**config.mk**
```make
export PLATFORM = ihp-sg13g2
export DESIGN_NAME = wb_write_arbiter
export DESIGN_NICKNAME = d
export VERILOG_FILES = /design/src/rtl/wb_write_arbiter.sv
export SDC_FILE = /design/constraint.sdc
export NUM_CORES = 1
export LEC_CHECK = 0
export ABC_AREA = 1
export BUFFER_PORTS_ARGS = -buffer_cell sg13g2_buf_2
export CORE_MARGIN = 20
export CORE_UTILIZATION = 50
export CTS_CLUSTER_DIAMETER = 100
export DETAILED_ROUTE_END_ITERATION = 7
export GPL_TIMING_DRIVEN = 0
export PLACE_DENSITY = 0.75
export SYNTH_ARGS = -nofsm -noshare
export SYNTH_HDL_FRONTEND = slang
export SYNTH_SLANG_ARGS = --single-unit
```
**constraint.sdc**
```tcl
create_clock -name clk -period 1.95 [get_ports clk]
set_input_delay 0 -clock clk [delete_from_list [all_inputs] [get_ports clk]]
set_output_delay 0 -clock clk [all_outputs]
set_load 0.01 [all_outputs]
```
**src/rtl/wb_write_arbiter.sv**
```systemverilog
// Register-file write-port arbiter: writeback has priority, MDU results queue in a
// small FIFO and a starvation counter forces a one-cycle stall to drain them.
module wb_write_arbiter #(
    parameter int DATA_W       = 32,
    parameter int ADDR_W       = 5,
    parameter int FIFO_DEPTH   = 2,
    parameter int STARVE_LIMIT = 4
) (
    input  logic              clk,
    input  logic              reset,
    input  logic              pipe_we,
    input  logic [ADDR_W-1:0] pipe_addr,
    input  logic [DATA_W-1:0] pipe_data,
    input  logic              mdu_valid,
    input  logic [ADDR_W-1:0] mdu_addr,
    input  logic [DATA_W-1:0] mdu_data,
    output logic              mdu_ready,
    output logic              stall_req,
    input  logic [ADDR_W-1:0] hz_addr,
    output logic              hz_match,
    output logic              rf_we,
    output logic [ADDR_W-1:0] rf_waddr,
    output logic [DATA_W-1:0] rf_wdata,
    output logic              proto_err
);

    localparam int PTR_W    = $clog2(FIFO_DEPTH);
    localparam int CNT_W    = $clog2(FIFO_DEPTH + 1);
    localparam int STARVE_W = $clog2(STARVE_LIMIT + 1);
    localparam logic [CNT_W-1:0]    DEPTH_C = CNT_W'(FIFO_DEPTH);
    localparam logic [STARVE_W-1:0] LIMIT_C = STARVE_W'(STARVE_LIMIT);

    typedef enum logic [1:0] {
        IDLE  = 2'd0,
        DRAIN = 2'd1,
        FORCE = 2'd2
    } arbState_t;

    arbState_t stateReg, stateNext;

    logic [ADDR_W-1:0]   addrMem [FIFO_DEPTH];
    logic [DATA_W-1:0]   dataMem [FIFO_DEPTH];
    logic [PTR_W-1:0]    wrPtrReg, rdPtrReg;
    logic [CNT_W-1:0]    countReg, countNext;
    logic [STARVE_W-1:0] starveReg, starveNext;
    logic                mduReadyReg;
    logic                stallReg;
    logic                protoErrReg;
    logic                rfWeReg;
    logic [ADDR_W-1:0]   rfWaddrReg;
    logic [DATA_W-1:0]   rfWdataReg;

    logic push;
    logic pipeValid;
    logic pipeGrant;
    logic popGrant;
    logic [FIFO_DEPTH-1:0] slotHit;

    // Results for r0 are acknowledged but never stored, so they never take a grant.
    assign push      = mdu_valid && mduReadyReg && (mdu_addr != '0);
    assign pipeValid = pipe_we && (pipe_addr != '0);

    always_comb begin
        stateNext  = stateReg;
        starveNext = starveReg;
        pipeGrant  = 1'b0;
        popGrant   = 1'b0;
        countNext  = countReg;

        case (stateReg)
            IDLE: begin
                pipeGrant  = pipeValid;
                starveNext = '0;
            end
            DRAIN: begin
                if (pipeValid) begin
                    pipeGrant = 1'b1;
                    if (starveReg != LIMIT_C) begin
                        starveNext = starveReg + STARVE_W'(1);
                    end
                end else begin
                    popGrant   = 1'b1;
                    starveNext = '0;
                end
            end
            FORCE: begin
                popGrant   = 1'b1;
                starveNext = '0;
            end
            default: begin
                stateNext = IDLE;
            end
        endcase

        if (push && !popGrant) begin
            countNext = countReg + CNT_W'(1);
        end else if (!push && popGrant) begin
            countNext = countReg - CNT_W'(1);
        end

        case (stateReg)
            IDLE: begin
                if (push) begin
                    stateNext = DRAIN;
                end
            end
            DRAIN: begin
                if (starveNext == LIMIT_C) begin
                    stateNext = FORCE;
                end else if (countNext == '0) begin
                    stateNext = IDLE;
                end
            end
            FORCE: begin
                stateNext = (countNext == '0) ? IDLE : DRAIN;
            end
            default: begin
                stateNext = IDLE;
            end
        endcase
    end

    // A slot is live when its distance from the read pointer is below the occupancy.
    for (genvar gi = 0; gi < FIFO_DEPTH; gi++) begin : gSlot
        logic [PTR_W-1:0] offset;
        assign offset      = PTR_W'(gi) - rdPtrReg;
        assign slotHit[gi] = (CNT_W'(offset) < countReg) && (addrMem[gi] == hz_addr);
    end

    assign hz_match = (hz_addr != '0) &&
                      ((|slotHit) || (mdu_valid && (mdu_addr == hz_addr)));

    always_ff @(posedge clk) begin
        if (!reset && push) begin
            addrMem[wrPtrReg] <= mdu_addr;
            dataMem[wrPtrReg] <= mdu_data;
        end
    end

    always_ff @(posedge clk) begin
        if (reset) begin
            stateReg    <= IDLE;
            starveReg   <= '0;
            countReg    <= '0;
            wrPtrReg    <= '0;
            rdPtrReg    <= '0;
            mduReadyReg <= 1'b1;
            stallReg    <= 1'b0;
            protoErrReg <= 1'b0;
            rfWeReg     <= 1'b0;
            rfWaddrReg  <= '0;
            rfWdataReg  <= '0;
        end else begin
            stateReg    <= stateNext;
            starveReg   <= starveNext;
            countReg    <= countNext;
            mduReadyReg <= (countNext != DEPTH_C);
            stallReg    <= (stateNext == FORCE);
            if (push) begin
                wrPtrReg <= wrPtrReg + PTR_W'(1);
            end
            if (popGrant) begin
                rdPtrReg <= rdPtrReg + PTR_W'(1);
            end
            if (stallReg && pipe_we) begin
                protoErrReg <= 1'b1;
            end
            rfWeReg <= pipeGrant || popGrant;
            if (popGrant) begin
                rfWaddrReg <= addrMem[rdPtrReg];
                rfWdataReg <= dataMem[rdPtrReg];
            end else if (pipeGrant) begin
                rfWaddrReg <= pipe_addr;
                rfWdataReg <= pipe_data;
            end
        end
    end

    assign mdu_ready = mduReadyReg;
    assign stall_req = stallReg;
    assign proto_err = protoErrReg;
    assign rf_we     = rfWeReg;
    assign rf_waddr  = rfWaddrReg;
    assign rf_wdata  = rfWdataReg;

endmodule
```
**ihp-sg13g2_excerpts/config.mk**
```make
# From ihp-sg13g2/config.mk (excerpt)
# The design's config.mk overrides what is set with ?=.
export DONT_USE_CELLS += \
sg13g2_lgcp_1 \
sg13g2_sighold \
sg13g2_slgcp_1 \
sg13g2_dfrbp_2
export MIN_ROUTING_LAYER    ?= Metal2
export MAX_ROUTING_LAYER    ?= Metal5
```
**ihp-sg13g2_excerpts/tech.lef**
```lef
# From ihp-sg13g2/lef/sg13g2_tech.lef (excerpt)
LAYER Metal1
  TYPE ROUTING ;
  DIRECTION HORIZONTAL ;
  PITCH 0.42 ;
  WIDTH 0.16 ;
END Metal1
LAYER Metal2
  TYPE ROUTING ;
  DIRECTION VERTICAL ;
  PITCH 0.48 ;
  WIDTH 0.20 ;
END Metal2
LAYER Metal3
  TYPE ROUTING ;
  DIRECTION HORIZONTAL ;
  PITCH 0.42 ;
  WIDTH 0.20 ;
END Metal3
LAYER Metal4
  TYPE ROUTING ;
  DIRECTION VERTICAL ;
  PITCH 0.48 ;
  WIDTH 0.20 ;
END Metal4
LAYER Metal5
  TYPE ROUTING ;
  DIRECTION HORIZONTAL ;
  PITCH 0.42 ;
  WIDTH 0.20 ;
END Metal5
# From ihp-sg13g2/lef/sg13g2_stdcell.lef (excerpt)
SITE CoreSite
  CLASS CORE ;
  SIZE 0.48 BY 3.78 ;
END CoreSite
```
**ihp-sg13g2_excerpts/setRC.tcl**
```tcl
# From ihp-sg13g2/setRC.tcl (excerpt)
# Resistance in kohm and capacitance in pF, per um of wire. Final timing uses extracted values instead.
set_layer_rc -layer Metal2 -resistance 2.53519E-03 -capacitance 1.69121E-04
set_layer_rc -layer Metal3 -resistance 1.54329E-03 -capacitance 1.82832E-04
set_layer_rc -layer Metal4 -resistance 6.31424E-04 -capacitance 1.66454E-04
set_layer_rc -layer Metal5 -resistance 6.84051E-04 -capacitance 8.57431E-05
set_wire_rc -signal -resistance 2.07259E-03 -capacitance 1.73072E-04
set_wire_rc -clock -resistance 2.48603E-03 -capacitance 1.44812E-04
```
**ihp-sg13g2_excerpts/cells.lib**
```liberty
/* Parts of the Liberty data used for synthesis and timing (excerpt, values as in the source).
   Cells: for some kinds of gate, the type with the most instances after synthesis of run 1. It also
   covers part of the worst setup path after synthesis of run 1. Some of that path's arcs have their
   delay table, with only the index points near the path's slews and loads. Where several tables fit
   an arc's edges, the slowest sets its delay; tables that set no delay on this path are left out.
   Everything else is left out. */
/* ihp-sg13g2/lib/sg13g2_stdcell_typ_1p20V_25C.lib */
library (sg13g2_stdcell_typ_1p20V_25C) {
  delay_model : table_lookup;
  capacitive_load_unit (1,pf);
  leakage_power_unit : "1pW";
  time_unit : "1ns";
  voltage_unit : "1V";
  nom_temperature : 25;
  nom_voltage : 1.2;
  operating_conditions (sg13g2_stdcell_typ_1p20V_25C) {
    process : 1;
    temperature : 25;
    voltage : 1.2;
  }
  lu_table_template (TIMING_DELAY_7x7ds1) {
    variable_1 : input_net_transition;
    variable_2 : total_output_net_capacitance;
  }
  cell (sg13g2_buf_4) {
    area : 14.5152;
    pin (X) {
      direction : "output";
      function : "A";
      max_capacitance : 1.2;
      timing () {
        related_pin : "A";
        timing_sense : positive_unate;
        timing_type : combinational;
        cell_rise (TIMING_DELAY_7x7ds1) {
          index_1 ("0.0186, 0.0966, 0.174");
          index_2 ("0.001, 0.0936, 0.156");
          values ( \
            "0.0708627, 0.146472, 0.190494", \
            "0.112562, 0.189354, 0.233147", \
            "0.142069, 0.221334, 0.264958" \
          );
        }
      }
    }
    pin (A) {
      direction : "input";
      capacitance : 0.00370215;
    }
  }
  cell (sg13g2_buf_8) {
    area : 23.5872;
    pin (X) {
      direction : "output";
      function : "A";
      max_capacitance : 2.4;
      timing () {
        related_pin : "A";
        timing_sense : positive_unate;
        timing_type : combinational;
        cell_rise (TIMING_DELAY_7x7ds1) {
          index_1 ("0.0186, 0.0966, 0.174");
          index_2 ("0.001, 0.1872, 0.312");
          values ( \
            "0.0558704, 0.128711, 0.172578", \
            "0.0936785, 0.167695, 0.211413", \
            "0.118276, 0.194256, 0.23788" \
          );
        }
      }
    }
    pin (A) {
      direction : "input";
      capacitance : 0.00856578;
    }
  }
  cell (sg13g2_dfrbpq_1) {
    area : 48.9888;
    cell_leakage_power : 510.516;
    pin (Q) {
      direction : "output";
      function : "IQ";
      max_capacitance : 0.3;
      timing () {
        related_pin : "CLK";
        timing_sense : non_unate;
        timing_type : rising_edge;
        cell_fall (TIMING_DELAY_7x7ds1) {
          index_1 ("0.0186, 0.0966");
          index_2 ("0.0234, 0.039");
          values ( \
            "0.209118, 0.243731", \
            "0.246853, 0.281603" \
          );
        }
      }
    }
    pin (CLK) {
      direction : "input";
      capacitance : 0.00276968;
    }
    pin (D) {
      direction : "input";
      capacitance : 0.00141962;
    }
    pin (RESET_B) {
      direction : "input";
      capacitance : 0.00508666;
    }
    ff (IQ,IQN) {
      clear : "RESET_B'";
      clocked_on : "CLK";
      next_state : "D";
    }
  }
  cell (sg13g2_inv_2) {
    area : 7.2576;
    pin (Y) {
      direction : "output";
      function : "!(A)";
      max_capacitance : 0.6;
      timing () {
        related_pin : "A";
        timing_sense : negative_unate;
        timing_type : combinational;
        cell_fall (TIMING_DELAY_7x7ds1) {
          index_1 ("0.0966, 0.174, 0.3294");
          index_2 ("0.001, 0.0468");
          values ( \
            "0.0342181, 0.117249", \
            "0.0429622, 0.15119", \
            "0.0539328, 0.201876" \
          );
        }
      }
    }
    pin (A) {
      direction : "input";
      capacitance : 0.00567488;
    }
  }
  cell (sg13g2_nand2_1) {
    area : 7.2576;
    cell_leakage_power : 81.2456;
    pin (Y) {
      direction : "output";
      function : "!(A*B)";
      max_capacitance : 0.3;
    }
    pin (A) {
      direction : "input";
      capacitance : 0.00288593;
    }
    pin (B) {
      direction : "input";
      capacitance : 0.00297812;
    }
  }
  cell (sg13g2_nand2b_1) {
    area : 9.072;
    pin (Y) {
      direction : "output";
      function : "!(!A_N*B)";
      max_capacitance : 0.3;
      timing () {
        related_pin : "A_N";
        timing_sense : positive_unate;
        timing_type : combinational;
        cell_rise (TIMING_DELAY_7x7ds1) {
          index_1 ("0.0186, 0.0966");
          index_2 ("0.001, 0.0234");
          values ( \
            "0.0520899, 0.117563", \
            "0.0854411, 0.151485" \
          );
        }
      }
    }
    pin (A_N) {
      direction : "input";
      capacitance : 0.00224218;
    }
    pin (B) {
      direction : "input";
      capacitance : 0.00302537;
    }
  }
  cell (sg13g2_nor2_1) {
    area : 7.2576;
    pin (Y) {
      direction : "output";
      function : "!(A+B)";
      max_capacitance : 0.3;
      timing () {
        related_pin : "B";
        timing_sense : negative_unate;
        timing_type : combinational;
        cell_rise (TIMING_DELAY_7x7ds1) {
          index_1 ("0.0966, 0.174, 0.3294");
          index_2 ("0.001, 0.0234, 0.039");
          values ( \
            "0.0583183, 0.203188, 0.293381", \
            "0.0706742, 0.236449, 0.327929", \
            "0.0875366, 0.294866, 0.395804" \
          );
        }
      }
    }
    pin (A) {
      direction : "input";
      capacitance : 0.00304068;
    }
    pin (B) {
      direction : "input";
      capacitance : 0.00291906;
    }
  }
  cell (sg13g2_o21ai_1) {
    area : 9.072;
    cell_leakage_power : 126.64;
    pin (Y) {
      direction : "output";
      function : "!((A1+A2)*B1)";
      max_capacitance : 0.3;
      timing () {
        related_pin : "B1";
        timing_sense : negative_unate;
        timing_type : combinational;
        when : "(!A1 * A2)";
        cell_rise (TIMING_DELAY_7x7ds1) {
          index_1 ("0.0186, 0.0966");
          index_2 ("0.001, 0.0234");
          values ( \
            "0.0262113, 0.103863", \
            "0.049992, 0.147256" \
          );
        }
      }
    }
    pin (A1) {
      direction : "input";
      capacitance : 0.00337155;
    }
    pin (A2) {
      direction : "input";
      capacitance : 0.0033406;
    }
    pin (B1) {
      direction : "input";
      capacitance : 0.00320963;
    }
  }
}
```
### After elaboration in Yosys (flattened, before gate mapping)

Memories as Yosys holds them, arrays and structs flattened. A register that Yosys moved wholly into a read port is not among the register bits.
Cells that the tools add are included.

| cells by class | value |
|---|---|
| order comparisons | 2 |
| $add $sub $neg | 7 |
| equal/unequal tests | 9 |
| reduce and logical (&&, ||, !) cells | 24 |
| multiplexer cells | 24 |

Operators by type and width:

| operator | count |
|---|---|
| two-way mux 32 bit | 2 |
| == test 5 bit | 3 |
| nonzero test 5 bit | 3 |
| logical AND 1 bit | 11 |
| two-way mux 2 bit | 5 |
| two-way mux 5 bit | 2 |
| two-way mux 1 bit | 9 |
| two-way mux 3 bit | 2 |
| one-hot mux 2 bit (3 select lines) | 1 |
| one-hot mux 3 bit (2 select lines) | 1 |
| == test 2 bit (second input constant) | 2 |
| logical NOT 2 bit | 2 |
| less-than comparator 1 x 2 -> 1 bit | 2 |
| one-hot mux 1 bit (2 select lines) | 2 |
| OR reduction 2 bit | 2 |
| adder 3 x 1 -> 3 bit (second input constant) | 1 |
| == test 3 bit (second input constant) | 1 |
| logical NOT 1 bit | 3 |
| != test 3 bit (second input constant) | 1 |
| adder 1 bit (second input constant) | 2 |
| adder 2 x 1 -> 2 bit (second input constant) | 1 |
| == test 2 x 1 -> 1 bit (second input constant) | 1 |
| logical OR 1 bit | 2 |
| != test 2 bit (second input constant) | 1 |
| other kinds (3) | 4 |

| word-level totals | value |
|---|---|
| logic and storage cells | 79 |
| input bits | 83 |
| memories kept | 2 |
| flip-flop bits (word level) | 50 |
| output and inout port bits | 42 |
| memory bits (writable) | 74 |

Memory list:

| memory | depth | width | rd ports | clocked after memory_dff | write ports | RTL line | RTL |
|---|---|---|---|---|---|---|---|
| dataMem | 2 | 32 | 1 | 1 | 1 | 42 | `logic [DATA_W-1:0] dataMem [FIFO_DEPTH];` |
| addrMem | 2 | 5 | 3 | 1 | 1 | 41 | `logic [ADDR_W-1:0] addrMem [FIFO_DEPTH];` |

### Longest topological paths before layout

Gate-level depths: netlist of run 1.

| depth | value |
|---|---|
| word-level depth | 12 |
| depth in mapped cells | 12 |
| gate-level depth less buffers | 11 |

### Least setup slack after synthesis of run 1

No wires, ideal clock.

| timing path | value |
|---|---|
| path type | flip-flop to flip-flop |
| from | register stateReg[1] |
| to | register rfWdataReg[23] (netlist: rf_wdata[23]) |
| buffers on the path | 2 |
| stages on the path, launching flop included | 12 |
| path slack | 0.745 ns |
| data arrival time | 1.078 ns |
| cell sequence | dfrbpq_1 nor2_1 nand2b_1 nand2b_1 buf_4 inv_4 nor2_2 inv_2 nor2_2 buf_8 nand2_1 o21ai_1 |

| between the ends | value |
|---|---|
| word-level cells in the longest chain between the ends | 3 |
| elaborated cells between the ends (all ways) | 7 |
| those cells by class | 2 x eq/ne; 3 x mux; 2 x reduce/logical |

RTL lines:

| element | RTL line | RTL |
|---|---|---|
| from (decl) | 39 | `arbState_t stateReg, stateNext;` |
| from (signal assigned) | 154 | `stateReg <= stateNext;` |
| == test 2 bit (tied with other cells) | 70 | `case (stateReg)` |
| one-hot mux 1 bit (2 select lines) | 70 |  |
| two-way mux 32 bit / nonzero test 2 bit (equally long branches) | n/a |  |
| to (signal assigned) | 171 | `rfWdataReg <= dataMem[rdPtrReg];` |
| to (signal assigned) | 174 | `rfWdataReg <= pipe_data;` |
| to (decl) | 51 | `logic [DATA_W-1:0] rfWdataReg;` |

Parallel ways exist; a longest one is shown, timed or not.
A chain may end at the register's enable or synchronous reset.

### Final worst setup path of run 1

| timing path | value |
|---|---|
| from | register stateReg[1] |
| to | register rfWdataReg[14] (netlist: rf_wdata[14]) |

Same word-level chain as after synthesis.

### Use of the excerpt's cells after synthesis of run 1

Instances and area:

| cell | count | total area (um^2) |
|---|---|---|
| o21ai_1 | 155 | 1406.2 |
| nand2_1 | 134 | 972.5 |
| dfrbpq_1 | 124 | 6074.6 |
| nor2_1 | 45 | 326.6 |
| nand2b_1 | 27 | 244.9 |
| buf_8 | 3 | 70.8 |
| inv_2 | 2 | 14.5 |
| buf_4 | 1 | 14.5 |
| types not in the excerpt (21) | 178 | 1574.6 |
| total | 669 | 10699.3 |

### Cell delays on the worst setup path before layout of run 1

No wires, ideal clock.

| start of the path | value |
|---|---|
| path type | flip-flop to flip-flop |
| clock arrival at the launching flip-flop | 0.0000 ns |

Arc by arc:

| cell | timing arc | transitions | input transition (ns) | fanout | output load (pF) | arc delay (ns) | output arrival (ns) |
|---|---|---|---|---|---|---|---|
| dfrbpq_1 | CLK -> Q | rise -> fall | 0.0000 | 7 | 0.0300 | 0.2147 | 0.2147 |
| nor2_1 | B -> Y | fall -> rise | 0.0983 | 2 | 0.0054 | 0.0869 | 0.3016 |
| nand2b_1 | A_N -> Y | rise -> rise | 0.0766 | 2 | 0.0053 | 0.0894 | 0.3911 |
| nand2b_1 | A_N -> Y | rise -> rise | 0.0432 | 1 | 0.0039 | 0.0710 | 0.4621 |
| buf_4 | A -> X | rise -> rise | 0.0370 | 5 | 0.0255 | 0.1008 | 0.5628 |
| inv_4 | A -> Y | rise -> fall | 0.0430 | 4 | 0.0131 | 0.0297 | 0.5925 |
| nor2_2 | B -> Y | fall -> rise | 0.0204 | 6 | 0.0230 | 0.0989 | 0.6914 |
| inv_2 | A -> Y | rise -> fall | 0.1114 | 1 | 0.0055 | 0.0444 | 0.7359 |
| nor2_2 | B -> Y | fall -> rise | 0.0301 | 7 | 0.0321 | 0.1298 | 0.8656 |
| buf_8 | A -> X | rise -> rise | 0.1495 | 10 | 0.0541 | 0.1320 | 0.9976 |
| nand2_1 | A -> Y | rise -> fall | 0.0452 | 1 | 0.0031 | 0.0474 | 1.0450 |
| o21ai_1 | B1 -> Y | fall -> rise | 0.0354 | 1 | 0.0014 | 0.0328 | 1.0779 |

| at the end point | value |
|---|---|
| data arrival time | 1.0779 ns |
| required time | 1.8228 ns |
| path slack | 0.7450 ns |

==> results of run 1 <==
-- timing repair --
item | in CTS | in global routing
hold endpoints to repair | 116 | 0
hold buffers | 76 | 0
resized for setup | 0 | 0
-- area by class of cell --
cell class                 instances  share of cell area (%)
buffer                            42                   2.431
clock inverter                     4                  0.1382
tie                              124                   5.714
sequential                       124                   38.57
multi-input combinational        450                   25.00
inverter                          52                   1.889
timing repair buffer             237                   16.71
clock buffer                      49                   9.550
-- cell families (layout without fill, tap and decap cells) --
logic type | Yosys count | in the layout
and+or+nand+nor | 243 | 243
AOI/OAI and AO/OA | 191 | 191
DFF | 124 | 124
buffers and inverters | 94 | 384
xor gates and xnor gates | 15 | 15
other | 1 | 124
muxes | 1 | 1
-- where the power goes --
| part | internal, W | total [W] | switching, W |
|---|---|---|---|
| clock network | 0.00243 | 0.00342 | 0.000983 |
| logic | 0.000505 | 0.00113 | 0.000629 |
| registers | 0.00419 | 0.00440 | 0.000209 |
| total | 0.00713 | 0.00895 | 0.00182 |
-- worst min-delay path: cells and delay by family --
kind	cells	cell delay, ps
buf+inv	2	110
simple gates	5	260
-- flip-flops by register name, summed over array words and instances (netlist names), named ones only --
| register | flops |
|---|---|
| dataMem | 64 |
| rf_wdata | 32 |
| addrMem | 10 |
| rf_waddr | 5 |
| starveReg | 3 |
| countReg | 2 |
| stateReg | 2 |
| mdu_ready | 1 |
| proto_err | 1 |
| rdPtrReg | 1 |
| rf_we | 1 |
| wrPtrReg | 1 |
-- worst max path at each step --
| stage | start | to | cells past startpoint |
|---|---|---|---|
| 6_report | stateReg[1] | rf_wdata[14] | 11 |
| 5_1_grt | stateReg[1] | rf_wdata[14] | 11 |
| 4_1_cts | stateReg[1] | rf_wdata[14] | 11 |
| 3_5_place_dp | stateReg[1] | rf_wdata[14] | 11 |
| 3_3_place_gp | stateReg[1] | rf_wdata[7] | 11 |
| 2_1_floorplan | stateReg[1] | rf_wdata[23] | 11 |
-- stage by stage --
| stage | hold slack, ps | cells |
|---|---|---|
| finish | 35.63 | 1082 |
| global route | 51.36 | 1082 |
| floorplan | 103.4 | 792 |
| detailed placement | 196.1 | 953 |
| CTS | 25.89 | 1082 |
| global placement | 192.6 | 915 |
-- metal layers --
metal,up-vias,part of all wire [%],GRT usage (%)
Metal5,-,0,0
Metal4,0,4.7,0.1437
Metal3,239,41,15.81
Metal2,2734,54,29.31
Metal1,3001,-,-
-- layout by cell type (no fill, tap or decap), types with 3 or more instances in the layout --
cell type,synthesis,routed
nand3_1,9,9
dlygate4sd3_1,0,76
inv_1,48,52
nand4_1,5,5
buf_16,0,16
o21ai_1,155,155
tiehi,1,124
xnor2_1,9,9
buf_1,26,64
dfrbpq_1,124,124
a221oi_1,6,6
nand2b_1,27,27
buf_8,3,36
xor2_1,6,6
nor2_1,45,45
nand2_1,134,134
nor2b_1,3,3
buf_2,12,135
a22oi_1,7,7
nor2_2,4,4
nand2_2,10,10
a21oi_1,23,23
==> results.json, run 1 <==
{
  "netlist_area_um2": 10700,
  "synthXorXnorAreaFrac_pct": 2.035,
  "critPathTopFamily": "buffers and inverters",
  "rows": 37,
  "antenna_found_initial": 0,
  "yosys-top-cells-count": "o21ai_1 (155), nand2_1 (134), dfrbpq_1 (124)",
  "r2r_cells": 11,
  "crit_slowest_cell": "dfrbpq_1",
  "synth_seq_area_share_pct": 56.78,
  "grt_overflow": 0,
  "dieArea_um2": 34700,
  "required_ps": 2190,
  "firstDrtPassIters": 5,
  "path_buf_inv": 6,
  "fin_area_um2": 15750,
  "min-delay-start": "mdu_valid",
  "root_buffer": "buf_8",
  "io_pins": 125,
  "route.metal4.wl_um": 1310,
  "grt_max_degree": 17,
  "period_minus_slack_ps": 1749,
  "post-route-util_pct": 77.18,
  "setup_viol": 0,
  "startpoint_type": "register",
  "path_max_fanout": 8,
  "yosysUniqueCellTypes": 29,
  "viasPerCell": 5.521,
  "cellPowerDensity_nw_per_um2": 568.2,
  "whs_path_depth": 7,
  "endpoint_kind": "register",
  "area_growth_pct": 47.21,
  "synth_mux_area_share_pct": 0.1696,
  "multi_input_area_um2": 3937,
  "synth_top_cell_by_area": "dfrbpq_1",
  "critPathMaxStageDelay_ps": 250,
  "timing.fmax_mhz": 571.8,
  "rsz0062_at_grt": "no",
  "ctsLongestPathBuffers": 3,
  "wirelength_um": 27980,
  "worst_slew_pin_slew_ps": 277.5,
  "die-height_um": 186.3,
  "place_ws_ps": 228.9,
  "final.setup.worst_slack_ps": 201.2,
  "track_usage_pct": 10.93,
  "die_w_um": 186.3,
  "synth_compound_area_share_pct": 16.62,
  "post-cts-setup-buffer-count": 0,
  "r2r_slack_ps": 200,
  "clkLatencyLatePin_ps": 370,
  "slew_headroom_pct": 88.93,
  "ys_top_cells_by_area": "dfrbpq_1 (57%), o21ai_1 (13%), nand2_1 (9.1%)",
  "timing.rr.end": "rf_wdata[14]",
  "nWellTaps": 0,
  "vias": 5974,
  "drt-initial-drc-count": 387,
  "register_area_um2": 6075,
  "r2r-start": "stateReg[1]",
  "fin_crit_sh_pct": 89.68,
  "drv_fanout": 1,
  "synth_area_per_cell_um2": 15.99,
  "cts.sinks": 124,
  "clock_skew_ps": 15.93,
  "p_leak_nw": 433.5,
  "hold_violations": 0,
  "synth_top_area_share_pct": 56.78,
  "synth_comb_area_leader": "simple AND/OR/NAND/NOR gates",
  "crit_chain": "nor2_1, nand2b_1, nand2b_1, buf_4, inv_4, buf_2, buf_1, buf_2, buf_1, nand2b_1, a21oi_1",
  "min_to": "stateReg[0]",
  "gp_congestion": 0.4830,
  "fill_cells": 822,
  "routedWlPerCell_um": 25.86,
  "remaining_drc_errors": 0,
  "grt_pass1_vias": 6035,
  "dp_hpwl_um": 20330,
  "metal2Wirelength_um": 15240,
  "violations": "fanout limit",
  "clk_pin_slew_worst_paths_ps": 30,
  "grt_pass1_wl_um": 42350,
  "drv_cap": 0,
  "core_area_um2": 20410,
  "hold_class": "in2reg",
  "yosys.area_share.simple_pct": 17.98,
  "antenna_left": 0,
  "status": "finished, violations left",
  "portBuffers": 123,
  "drive_gt1_share_pct": 19.13,
  "postSynthCellCount": 669,
  "setup_tns_ps": 0,
  "synth_warnings": 1,
  "antenna_cells": 0,
  "cts_tree": "done",
  "synthFlopType": "dfrbpq_1",
  "cts_made_buffers": 49,
  "timing.critical_path.mode_cell": "nand2b_1",
  "critical_path_class": "reg2reg",
  "postPlaceCellArea_um2": 12980,
  "ys_ff_latch": 124,
  "synth_most_common_cell": "o21ai_1",
  "cts_max_level": 5,
  "critical_path_arrival_ps": 1990,
  "start_util_pct": 52.43,
  "wl_metal3_um": 11430,
  "drv_slew": 0,
  "nets": 1163,
  "power.total_w": 0.008949,
  "ir_worst_vdd_mv": 10.44
}
No activity file was read; power rests on OpenSTA's default activity.
==> run 2, diff against run 1 <==
--- a/config.mk
+++ b/config.mk
@@ -7,12 +7,14 @@
 export LEC_CHECK = 0
 export ABC_AREA = 1
 export BUFFER_PORTS_ARGS = -buffer_cell sg13g2_buf_2
+export CORE_ASPECT_RATIO = 1.5
 export CORE_MARGIN = 20
 export CORE_UTILIZATION = 50
 export CTS_CLUSTER_DIAMETER = 100
 export DETAILED_ROUTE_END_ITERATION = 7
 export GPL_TIMING_DRIVEN = 0
 export PLACE_DENSITY = 0.75
+export SLEW_MARGIN = 20
 export SYNTH_ARGS = -nofsm -noshare
 export SYNTH_HDL_FRONTEND = slang
 export SYNTH_SLANG_ARGS = --single-unit
==> constraint.sdc (replaced) <==
create_clock -name clk -period 1.85 [get_ports clk]
set_input_delay 0 -clock clk [delete_from_list [all_inputs] [get_ports clk]]
set_output_delay 0 -clock clk [all_outputs]
set_load 0.01 [all_outputs]
==> run 2 against run 1 <==
  * The run still ends with fanout limit unresolved
  * Design area about the same
  * Sequential cell count is the same
  * Non-clock buffer count unchanged
  * Die area grew 0.69%
  * Utilization is 1.1 points lower
  * Wire length shrank 2.9%
  * Sequential power increased by 5.5%
  * Clock-buffer cell count is the same
==> results.json, run 2 (synthesis gave the netlist of run 1 again) <==
{
  "die-height_um": 219.2,
  "drt-initial-drc-count": 378,
  "wirelength_um": 27170,
  "core_area_um2": 20700,
  "r2r_slack_ps": 150,
  "largest_register": "dataMem",
  "ctsLongestPathBuffers": 3,
  "drv_cap": 0,
  "grt_pass1_vias": 5886,
  "critical_path_class": "reg2reg",
  "path_max_fanout": 8,
  "slew_headroom_pct": 89.95,
  "nets": 1163,
  "die_w_um": 159.4,
  "dieArea_um2": 34940,
  "io_pins": 125,
  "cts_tree": "done",
  "timing.fmax_mhz": 587.0,
  "area_growth_pct": 47.23,
  "dp_hpwl_um": 19970,
  "status": "finished, violations left",
  "p_leak_nw": 442.7,
  "crit_chain": "nor2_1, nand2b_1, nand2b_1, buf_4, inv_4, buf_2, buf_1, buf_2, buf_1, nand2b_1, a21oi_1",
  "hold_class": "in2reg",
  "antenna_cells": 0,
  "final_common_cell": "o21ai_1",
  "largest_reg_flops": 64,
  "grt.metal2_usage_pct": 28.68,
  "required_ps": 2080,
  "setup_tns_ps": 0,
  "grt_overflow": 0,
  "fin_area_um2": 15750,
  "cts.sinks": 124,
  "cellPowerDensity_nw_per_um2": 595.8,
  "timing.critical_path.mode_cell": "nand2b_1",
  "grt_busiest_layer": "Metal2",
  "rows": 46,
  "path_buf_inv": 6,
  "post-route-util_pct": 76.10,
  "antenna_left": 0,
  "firstDrtPassIters": 5,
  "grt_max_degree": 17,
  "viasPerCell": 5.305,
  "setup_viol": 0,
  "portBuffers": 123,
  "antenna_found_initial": 0,
  "final_cells": 1082,
  "place_inst": 953,
  "nWellTaps": 0,
  "final_cell_mix": "o21ai_1 (155), buf_2 (136), nand2_1 (134), dfrbpq_1 (124), tiehi (124)",
  "critPathTopFamily": "buffers and inverters",
  "clock_skew_ps": 4.587,
  "gp_congestion": 0.5647,
  "track_usage_pct": 10.52,
  "clk_pin_slew_worst_paths_ps": 20,
  "grtUsagemetal3_pct": 15.02,
  "critPathMaxStageDelay_ps": 260,
  "cts_made_buffers": 49,
  "fin_crit_sh_pct": 92.08,
  "violations": "fanout limit",
  "power.total_w": 0.009385,
  "critical_path_arrival_ps": 1930,
  "worst_slew_pin_slew_ps": 252.0,
  "ir_worst_vdd_mv": 16.14,
  "hold_violations": 0,
  "grt_pass1_wl_um": 40940,
  "routedWlPerCell_um": 25.11,
  "drv_slew": 0,
  "grt_use_metal4_pct": 0.05234,
  "drive_gt1_share_pct": 19.22,
  "root_buffer": "buf_8",
  "remaining_drc_errors": 0,
  "clkLatencyLatePin_ps": 370,
  "vias": 5740,
  "period_minus_slack_ps": 1704,
  "endpoint_kind": "register",
  "rsz0062_at_grt": "no",
  "start_util_pct": 51.69,
  "startpoint_type": "register",
  "drv_fanout": 1,
  "cts_max_level": 5,
  "crit_slowest_cell": "dfrbpq_1",
  "postPlaceCellArea_um2": 12980
}
## run 2: cell types whose count changed in the layout (fill, tap and decap cells not counted)
cell	previous run	this run
buf_2	135	136
buf_1	64	63
## run 2: tightest hold or removal path: stages
cell     delay (ps)
buf_2            70
nand2_1          40
inv_1            40
nand2_1          70
nor2_1           80
nand2_1          40
nand2_1          50
## run 2: final timing paths
path,from,to,depth (start not counted)
min,mdu_valid,stateReg[0],7
max reg2reg,stateReg[1],rf_wdata[2],11
max,stateReg[1],rf_wdata[2],11
min reg2reg,proto_err,proto_err,2
## run 2: power breakdown
part | switching [W] | internal, W
logic | 0.000634 | 0.000532
clock network | 0.00102 | 0.00256
registers | 0.000219 | 0.00442
total | 0.00187 | 0.00751
## run 2: layer usage
metal   wire, um  up-vias
Metal3     11060      169
Metal2     14960     2563
Metal4      1136        2
Metal1         -     3006
Metal5        16        -
## run 2: timing repair
action,in CTS,in global routing
resized for setup,0,1
hold buffers,76,0
setup buffers,0,0
endpoints found under the hold margin,116,0
setup endpoints to repair,0,8
## run 2: area by class of cell
type	instances	area [um2]
flip-flops and latches	124	6075
fillers	890	4946
multi-input cells	450	3937
repair buffers	237	2635
clock buffers	49	1504
tie cells	124	899.9
plain buffers	42	382.8
inverters	52	297.6
clock inverters	4	21.77
## run 2: per-stage QoR
step / hold slack (ps) / worst slack, ps
2_1_floorplan: 103.4 / 645.0
3_3_place_gp: 192.8 / 437.9
3_5_place_dp: 193.1 / 96.71
4_1_cts: 34.62 / 56.60
5_1_grt: 69.94 / 5.518
6_report: 53.46 / 146.5
